File: config.mk
export PLATFORM = ihp-sg13g2
export DESIGN_NAME = uart_rx_flat
export DESIGN_NICKNAME = d
export VERILOG_FILES = /design/src/rtl/uart_pkg.sv /design/src/rtl/uart_rx_if.sv /design/src/rtl/uart_rx_sampler.sv /design/src/rtl/uart_rx.sv /design/src/flat_wrapper.sv
export SDC_FILE = /design/constraint.sdc
export NUM_CORES = 1
export LEC_CHECK = 0
export BUFFER_PORTS_ARGS = -buffer_cell sg13g2_buf_2
export CAP_MARGIN = 20
export CORE_MARGIN = 25
export CORE_UTILIZATION = 58
export CTS_CLUSTER_SIZE = 8
export DETAILED_ROUTE_END_ITERATION = 10
export PLACE_DENSITY = 0.81
export SLEW_MARGIN = 20
export SYNTH_ARGS = -nofsm -noshare
export SYNTH_HDL_FRONTEND = slang
export SYNTH_SLANG_ARGS = --single-unit
export TNS_END_PERCENT = 1
File: constraint.sdc
create_clock -name i_clk -period 1.4 [get_ports i_clk]
set_input_delay 0.07 -clock i_clk [delete_from_list [all_inputs] [get_ports i_clk]]
set_output_delay 0.07 -clock i_clk [all_outputs]
set_load 0.01 [all_outputs]
File: src/rtl/uart_pkg.sv
// Definitions shared by both ends of the UART link: FSM state encoding and parity encoding.
package uart_pkg;

    typedef enum logic [2:0] {
        ST_IDLE   = 3'd0,
        ST_START  = 3'd1,
        ST_DATA   = 3'd2,
        ST_PARITY = 3'd3,
        ST_STOP   = 3'd4
    } uart_state_t;

    localparam logic PARITY_EVEN = 1'b0;
    localparam logic PARITY_ODD  = 1'b1;

    // Parity bit that should accompany data whose bits XOR to data_xor.
    function automatic logic expected_parity(input logic data_xor, input logic parity_type);
        return data_xor ^ (parity_type == PARITY_ODD);
    endfunction

endpackage

File: src/rtl/uart_rx_if.sv
// Receiver-side bundle: serial line and frame configuration in, recovered word and status out.
interface uart_rx_if #(
    parameter int DATA_WIDTH = 8
);
    logic                  i_serial_data;
    logic                  i_parity_enable;
    logic                  i_parity_type;
    logic [DATA_WIDTH-1:0] o_data;
    logic                  o_data_valid;
    logic                  o_parity_error;
    logic                  o_stop_error;
    logic                  o_busy_flag;

    modport master (
        output i_serial_data, i_parity_enable, i_parity_type,
        input  o_data, o_data_valid, o_parity_error, o_stop_error, o_busy_flag
    );

    modport slave (
        input  i_serial_data, i_parity_enable, i_parity_type,
        output o_data, o_data_valid, o_parity_error, o_stop_error, o_busy_flag
    );
endinterface

File: src/rtl/uart_rx_sampler.sv
// Line synchronizer, per-bit tick counter and 3-sample majority vote around the bit centre.
module uart_rx_sampler #(
    parameter int OVERSAMPLE = 8
) (
    input  logic i_clk,
    input  logic i_rst,
    input  logic i_serial_data,
    input  logic i_restart,
    output logic o_line,
    output logic o_bit,
    output logic o_sample_strobe,
    output logic o_bit_end
);
    localparam int TW = $clog2(OVERSAMPLE);
    localparam logic [TW-1:0] T_LO   = TW'(OVERSAMPLE / 2 - 1);
    localparam logic [TW-1:0] T_MID  = TW'(OVERSAMPLE / 2);
    localparam logic [TW-1:0] T_HI   = TW'(OVERSAMPLE / 2 + 1);
    localparam logic [TW-1:0] T_LAST = TW'(OVERSAMPLE - 1);

    logic          sync_meta;
    logic          sync_line;
    logic [TW-1:0] tick;
    logic          samp_lo;
    logic          samp_mid;

    always_ff @(posedge i_clk) begin
        if (i_rst) begin
            sync_meta <= 1'b1;
            sync_line <= 1'b1;
        end else begin
            sync_meta <= i_serial_data;
            sync_line <= sync_meta;
        end
    end

    // Held at zero while the receiver idles, so tick 0 is the cycle the start edge is seen.
    always_ff @(posedge i_clk) begin
        if (i_rst || i_restart) begin
            tick <= '0;
        end else if (tick == T_LAST) begin
            tick <= '0;
        end else begin
            tick <= tick + 1'b1;
        end
    end

    always_ff @(posedge i_clk) begin
        if (i_rst) begin
            samp_lo  <= 1'b1;
            samp_mid <= 1'b1;
        end else begin
            if (tick == T_LO) begin
                samp_lo <= sync_line;
            end
            if (tick == T_MID) begin
                samp_mid <= sync_line;
            end
        end
    end

    // The third sample is the live line at T_HI; consumers register the vote on that edge.
    always_comb begin
        o_line          = sync_line;
        o_bit           = (samp_lo & samp_mid) | (samp_lo & sync_line) | (samp_mid & sync_line);
        o_sample_strobe = (tick == T_HI);
        o_bit_end       = (tick == T_LAST);
    end

endmodule

File: src/rtl/uart_rx.sv
// UART receiver: frame FSM, data shift register, parity check and registered status pulses.
module uart_rx
    import uart_pkg::*;
#(
    parameter int DATA_WIDTH = 8,
    parameter int OVERSAMPLE = 8
) (
    input logic     i_clk,
    input logic     i_rst,
    uart_rx_if.slave bus
);
    localparam int IDX_W = (DATA_WIDTH > 1) ? $clog2(DATA_WIDTH) : 1;
    localparam logic [IDX_W-1:0] LAST_IDX = IDX_W'(DATA_WIDTH - 1);

    uart_state_t           state;
    uart_state_t           state_next;
    logic [IDX_W-1:0]      bit_idx;
    logic [DATA_WIDTH-1:0] shreg;
    logic                  par_en_q;
    logic                  par_type_q;
    logic                  par_err_q;
    logic                  line;
    logic                  bit_val;
    logic                  strobe;
    logic                  bit_end;
    logic                  take_frame;
    logic                  flag_stop;
    logic                  flag_par;

    uart_rx_sampler #(
        .OVERSAMPLE(OVERSAMPLE)
    ) u_sampler (
        .i_clk          (i_clk),
        .i_rst          (i_rst),
        .i_serial_data  (bus.i_serial_data),
        .i_restart      (state_next == ST_IDLE),
        .o_line         (line),
        .o_bit          (bit_val),
        .o_sample_strobe(strobe),
        .o_bit_end      (bit_end)
    );

    always_comb begin
        state_next = state;
        take_frame = 1'b0;
        flag_stop  = 1'b0;
        flag_par   = 1'b0;
        case (state)
            ST_IDLE: begin
                if (!line) state_next = ST_START;
            end
            ST_START: begin
                if (strobe && bit_val) state_next = ST_IDLE;
                else if (bit_end)      state_next = ST_DATA;
            end
            ST_DATA: begin
                if (bit_end && bit_idx == LAST_IDX) begin
                    state_next = par_en_q ? ST_PARITY : ST_STOP;
                end
            end
            ST_PARITY: begin
                if (bit_end) state_next = ST_STOP;
            end
            ST_STOP: begin
                // Resolve at the stop sample so a back-to-back start edge is not missed.
                if (strobe) begin
                    state_next = ST_IDLE;
                    if (!bit_val)      flag_stop  = 1'b1;
                    else if (par_err_q) flag_par  = 1'b1;
                    else               take_frame = 1'b1;
                end
            end
            default: state_next = ST_IDLE;
        endcase
    end

    always_ff @(posedge i_clk) begin
        if (i_rst) begin
            state      <= ST_IDLE;
            bit_idx    <= '0;
            shreg      <= '0;
            par_en_q   <= 1'b0;
            par_type_q <= 1'b0;
            par_err_q  <= 1'b0;
        end else begin
            state <= state_next;
            if (state == ST_IDLE && state_next == ST_START) begin
                par_en_q   <= bus.i_parity_enable;
                par_type_q <= bus.i_parity_type;
                par_err_q  <= 1'b0;
                bit_idx    <= '0;
            end
            if (state == ST_DATA) begin
                if (strobe)  shreg   <= {bit_val, shreg[DATA_WIDTH-1:1]};
                if (bit_end) bit_idx <= bit_idx + 1'b1;
            end
            if (state == ST_PARITY && strobe) begin
                par_err_q <= (bit_val != expected_parity(^shreg, par_type_q));
            end
        end
    end

    always_ff @(posedge i_clk) begin
        if (i_rst) begin
            bus.o_data         <= '0;
            bus.o_data_valid   <= 1'b0;
            bus.o_parity_error <= 1'b0;
            bus.o_stop_error   <= 1'b0;
            bus.o_busy_flag    <= 1'b0;
        end else begin
            bus.o_data_valid   <= take_frame;
            bus.o_parity_error <= flag_par;
            bus.o_stop_error   <= flag_stop;
            bus.o_busy_flag    <= (state_next != ST_IDLE);
            if (take_frame) bus.o_data <= shreg;
        end
    end

endmodule

File: src/flat_wrapper.sv
// flat-port wrapper written by rule: the top's interface ports become plain ports
module uart_rx_flat import uart_pkg::*;
#(
    parameter int DATA_WIDTH = 8,
    parameter int OVERSAMPLE = 8
)
  (i_clk, i_rst, bus_i_serial_data, bus_i_parity_enable, bus_i_parity_type, bus_o_data, bus_o_data_valid, bus_o_parity_error, bus_o_stop_error, bus_o_busy_flag);
  uart_rx_if #(.DATA_WIDTH(DATA_WIDTH)) bus_i ();
  input logic i_clk;
  input logic i_rst;
  input wire logic [$bits(bus_i.i_serial_data)-1:0] bus_i_serial_data;
  input wire logic [$bits(bus_i.i_parity_enable)-1:0] bus_i_parity_enable;
  input wire logic [$bits(bus_i.i_parity_type)-1:0] bus_i_parity_type;
  output wire logic [$bits(bus_i.o_data)-1:0] bus_o_data;
  output wire logic [$bits(bus_i.o_data_valid)-1:0] bus_o_data_valid;
  output wire logic [$bits(bus_i.o_parity_error)-1:0] bus_o_parity_error;
  output wire logic [$bits(bus_i.o_stop_error)-1:0] bus_o_stop_error;
  output wire logic [$bits(bus_i.o_busy_flag)-1:0] bus_o_busy_flag;
  assign bus_i.i_serial_data = bus_i_serial_data;
  assign bus_i.i_parity_enable = bus_i_parity_enable;
  assign bus_i.i_parity_type = bus_i_parity_type;
  assign bus_o_data = bus_i.o_data;
  assign bus_o_data_valid = bus_i.o_data_valid;
  assign bus_o_parity_error = bus_i.o_parity_error;
  assign bus_o_stop_error = bus_i.o_stop_error;
  assign bus_o_busy_flag = bus_i.o_busy_flag;
  uart_rx #(.DATA_WIDTH(DATA_WIDTH), .OVERSAMPLE(OVERSAMPLE)) u_core (.i_clk(i_clk), .i_rst(i_rst), .bus(bus_i));
endmodule
Word level (Yosys, flattened, before mapping) --
Index checks and enable logic that the tools add are counted.
Operators by class: $add $sub $neg 2, equality and inequality tests 11, muxes and demuxes 19, bitwise logic cells 9, reductions and logical operators 14
Operator list (count):
- $mux W3 | 10
- $eq A3 B3 Y1 const B | 5
- $pmux W3 S5 | 1
- $eq A3 B2 Y1 const B | 3
- $mux W1 | 8
- $reduce_xor A8 Y1 | 1
- $add A3 B1 Y3 const B | 2
- $eq A3 B1 Y1 const B | 2
- $logic_not A3 Y1 | 2
- $logic_and A1 B1 Y1 | 4
- $reduce_or A4 Y1 | 1
- $and A1 B1 Y1 | 3
- $not A1 Y1 | 3
- $reduce_bool A3 Y1 | 1
- $reduce_or A3 Y1 | 1
- $or A1 B1 Y1 | 2
- $reduce_and A2 Y1 | 1
- $reduce_bool A2 Y1 | 1
- $reduce_or A2 Y1 | 1
- $logic_or A1 B1 Y1 | 1
- $ne A1 B1 Y1 | 1
- $xor A1 B1 Y1 | 1
Word-level totals: flip-flop bits (word level) 36, input bits 5, output and inout port bits 12, logic and storage cells 71

Longest topological paths before layout --
word-level depth 11, mapped depth 7, depth with buffers taken out 5

Cells and area by module --
A second synthesis with hierarchy kept.
Second synthesis, totals: cell total of the unflattened synthesis 187, area, all modules 3216.9 sq um
Modules (own cells, without submodules):
- uart_rx | instances 1, cells an instance 156, area each 2649.0 sq um, sequential area each 1420.7 sq um
- uart_rx_sampler | instances 1, cells an instance 31, area each 567.9 sq um, sequential area each 342.9 sq um

Least setup slack after synthesis --
No wires, ideal clock.
kind flip-flop to flip-flop, start register u_core.u_sampler.tick[2], end register, netlist name u_core.bus.o_data[1], setup time 0.126 ns, arrival time 1.016 ns, data required time 1.274 ns, slack 0.258 ns, cell stages (with the launch flop) 8, path buffers 2, clock period less this slack 1.142 ns, cells stage by stage dfrbpq_1 nand3b_1 buf_4 or4_1 nor3_2 buf_8 nand2b_1 a21oi_1
Between the ends: longest elaborated chain between the ends 3
RTL lines:
- start: declaration | line uart_rx_sampler.sv:22 | logic [TW-1:0] tick;
- start signal: assignment | line uart_rx_sampler.sv:43 | tick <= tick + 1'b1;
- $eq A3 B3 Y1 | line uart_rx_sampler.sv:65 | o_sample_strobe = (tick == T_HI);
- $mux W1 | line uart_rx.sv:66 | if (strobe) begin
- $mux W1 | line uart_rx.sv:48 | case (state)
No other way between the ends. A chain may end at the register's enable or synchronous reset.

Worst setup path in the final report --
start register u_core.u_sampler.tick[2], end register, netlist name u_core.bus.o_data[2]
Between the ends: longest elaborated chain between the ends 3
RTL lines (line):
- $eq A3 B3 Y1 | uart_rx_sampler.sv:65
- $mux W1 | uart_rx.sv:66
- $mux W1 | uart_rx.sv:48
No other way between the ends.

==> flow_summary.ini <==
[timing]
worstMarginPinSlew_ns = 0.3707
tns_ns = 0
finalHoldViolations = 0
slew_headroom_pct = 85.22
finalCriticalPeriod_ns = 1.252
max_freq_ghz = 0.7987
fin_crit_sh_pct = 89.43
setup_viol = 0
drv_fanout = 0
rsz0062_at_grt = no
finalClockSkew_ns = 0.002509
slew_violations = 0

[cts]
clockBufferDepth = 2
cts_tree = built
cts_buffers = 9
clk_latency_ns = 0.22
clkSinkCount = 36
htree_levels = 3
cts_root_buf = buf_4
clk_pin_slew_ns = 0.04

[hold_path]
hold_end = u_core.par_en_q$_SDFFE_PP0P_
holdPathStages = 3
min_from = bus_i_parity_enable
hold_path_class = in -> reg

[die]
die_x_um = 124.6
io_pins = 17
initial_core_util_pct = 60.80
core_area_sq_mm = 0.005309
tapCellCount = 0
row_count = 19
die_h_um = 124.6
die_area_sq_mm = 0.01553

[pwr]
vdd_drop_max_uv = 4703
p_per_area_mw_per_mm2 = 504.8
p_total_mw = 1.915
power_leakage_nw = 111.2

[setup_path]
crit_buf_inv = 1
critPathMaxFanout = 7
max_stage_delay_ns = 0.26
cp_top_family = simple AND/OR/NAND/NOR gates
rr_endpoint = u_core.bus.o_data[2]$_SDFFE_PP0P_
arrival_ns = 1.35
worst_setup_path_end_kind = register
r2r_start = u_core.u_sampler.tick[2]$_SDFF_PP0_
path_cells = nand3b_1 -> or4_1 -> nor3_2 -> buf_1 -> nand2b_1 -> a21oi_2
crit_path_top_delay_cell = dfrbpq_1
worst_r2r_path_depth = 6
critPathKind = reg -> reg
rrSetupSlack_ns = 0.15
start_kind = register
cp.required_ns = 1.50

[logic_synthesis]
synth_seq_area_share_pct = 54.64
avgSynthCellArea_sq_um = 17.35
yosysWarnings = 1
synth_cells = 186
ys_ff_latch = 36
synthDistinctLibCells = 32
netlist_area_sq_mm = 0.003228

[layout]
antenna_cells = 0
final_cells = 255
final_cell_area_sq_mm = 0.003794
drive_gt1_share_pct = 12.16
nets = 258
fill_cells = 253
fin_util_pct = 71.46
syn_to_final_growth_pct = 17.54

[detailed_routing]
post_drt_via_cell_ratio = 5.471
initialDrtViolationCount = 103
dr_wl_metal3_mm = 1.983
metal4_length_um = 253
drcViolationCount = 0
routed_wl_mm = 5.141
vias = 1395
wl_metal2_mm = 2.897
avgRoutedWirePerCell_um = 20.16
first_pass_iters = 4
ant_nets = 0

[status]
status = completed

[job]
max_cap_violations = 0

[place]
dp_hpwl_mm = 3.964
place_area_sq_mm = 0.003616
place.gp.congestion = 0.4869
dp.cells = 240
portBuffers = 16

[global_routing]
grt_max_degree = 9
grt_pass1_vias = 1427
grt_usage_pct = 4.897
overflow = 0
grt_pass1_wl_mm = 8.452
grt_antenna_before_repair = 0
==> cell type report <==
| type | instances | area [sq um] | area share, % |
|---|---|---|---|
| flip-flops and latches | 36 | 1764 | 46.49 |
| multi-input cells | 135 | 1332 | 35.10 |
| tie cells | 36 | 261.3 | 6.887 |
| repair buffers | 30 | 257.6 | 6.791 |
| clock buffers | 9 | 130.6 | 3.443 |
| inverters | 5 | 27.22 | 0.7174 |
| clock inverters | 4 | 21.77 | 0.5739 |
==> cells by family after synthesis <==
group                  Yosys count  synth area share (%)
XOR/XNOR                         9                 4.047
other                            1                0.2248
AO/OA/AOI/OAI                   35                 10.40
multiplexers                     3                 1.686
flip-flops                      36                 54.64
AND/OR/NAND/NOR                 88                 25.13
buffers and inverters           14                 3.879
==> Yosys cell counts <==
library cell,instances,area share (%)
a21o_1,2,0.79
a21oi_1,25,7.0
a21oi_2,1,0.45
a221oi_1,1,0.45
and2_1,5,1.4
and3_1,2,0.79
buf_1,5,1.1
buf_2,1,0.28
buf_4,2,0.90
buf_8,1,0.73
dfrbpq_1,36,55
inv_1,5,0.84
mux2_1,3,1.7
nand2_1,23,5.2
nand2b_1,20,5.6
nand2b_2,1,0.45
nand3_1,1,0.28
nand3b_1,2,0.79
nand4_1,1,0.34
nor2_1,7,1.6
nor2b_1,5,1.4
nor3_1,7,2.0
nor3_2,2,1.0
nor4_1,5,1.7
nor4_2,1,0.67
o21ai_1,6,1.7
or2_1,4,1.1
or3_1,1,0.39
or4_1,1,0.45
tiehi,1,0.22
xnor2_1,5,2.2
xor2_1,4,1.8
==> state kept, by name, summed over array words and instances, names as in the netlist, 3 cells and up <==
signal / flops
u_core.state: 3
u_core.u_sampler.tick: 3
u_core.bus.o_data: 8
u_core.shreg: 8
u_core.bit_idx: 3
==> routing by layer <==
| layer | share of wire (%) | vias up | GRT usage (%) |
|---|---|---|---|
| Metal1 | - | 752 | - |
| Metal2 | 56 | 598 | 13.43 |
| Metal3 | 39 | 43 | 6.677 |
| Metal4 | 4.9 | 2 | 0.3262 |
| Metal5 | 0.16 | - | 0 |
==> how the worst max path moves through the flow <==
| stage | startpoint | end | slack [ns] | cells past startpoint |
|---|---|---|---|---|
| 5_1_grt | u_core.u_sampler.tick[2]$_SDFF_PP0_ | u_core.par_err_q$_SDFFE_PP0P_ | 0.02 | 6 |
| 3_3_place_gp | u_core.u_sampler.tick[2]$_SDFF_PP0_ | u_core.bus.o_data[0]$_SDFFE_PP0P_ | 0.21 | 6 |
| 4_1_cts | u_core.u_sampler.tick[2]$_SDFF_PP0_ | u_core.bus.o_data[1]$_SDFFE_PP0P_ | 0.13 | 6 |
| 6_report | u_core.u_sampler.tick[2]$_SDFF_PP0_ | u_core.bus.o_data[2]$_SDFFE_PP0P_ | 0.15 | 6 |
| 3_5_place_dp | u_core.u_sampler.tick[2]$_SDFF_PP0_ | u_core.bus.o_data[1]$_SDFFE_PP0P_ | 0.16 | 6 |
| 2_1_floorplan | u_core.u_sampler.tick[2]$_SDFF_PP0_ | u_core.bus.o_data[1]$_SDFFE_PP0P_ | 0.26 | 7 |
==> per-stage QoR <==
step                      setup slack (ns)  hold WS (ns)
final                               0.1479       0.02340
after floorplan                     0.2578        0.1752
after CTS                           0.1337      0.002510
after detailed placement            0.1568        0.2348
after global routing               0.01563       0.01176
after global placement              0.2072        0.2348
==> where the power goes <==
group / total (mW) / switching [mW] / internal, mW
registers: 1.39 / 0.00528 / 1.39
clock network: 0.471 / 0.227 / 0.244
logic: 0.0529 / 0.0370 / 0.0160
total: 1.92 / 0.269 / 1.65
==> cells in the final DEF, fill, tap and decap left out, drive strengths merged, types with 3 or more instances in the layout <==
cell type | Yosys | final
buf | 9 | 38
dfrbpq | 36 | 36
tiehi | 1 | 36
a21oi | 26 | 26
nand2 | 23 | 23
nand2b | 21 | 21
inv | 5 | 9
nor3 | 9 | 9
nor2 | 7 | 7
o21ai | 6 | 6
nor4 | 6 | 6
and2 | 5 | 5
nor2b | 5 | 5
xnor2 | 5 | 5
or2 | 4 | 4
xor2 | 4 | 4
mux2 | 3 | 3
==> worst min-delay path: stages <==
cell	delay, ns
buf_2	0.06
nand2_1	0.03
a21oi_1	0.05
==> repair_timing <==
item / 4_1_cts / 5_1_grt
hold buffers: 0 / 1
hold endpoints to repair: 0 / 1
endpoints found under the setup margin: 0 / 1
gates resized for setup: 0 / 1
setup buffers: 0 / 1
(Power assumes the default switching activity.)
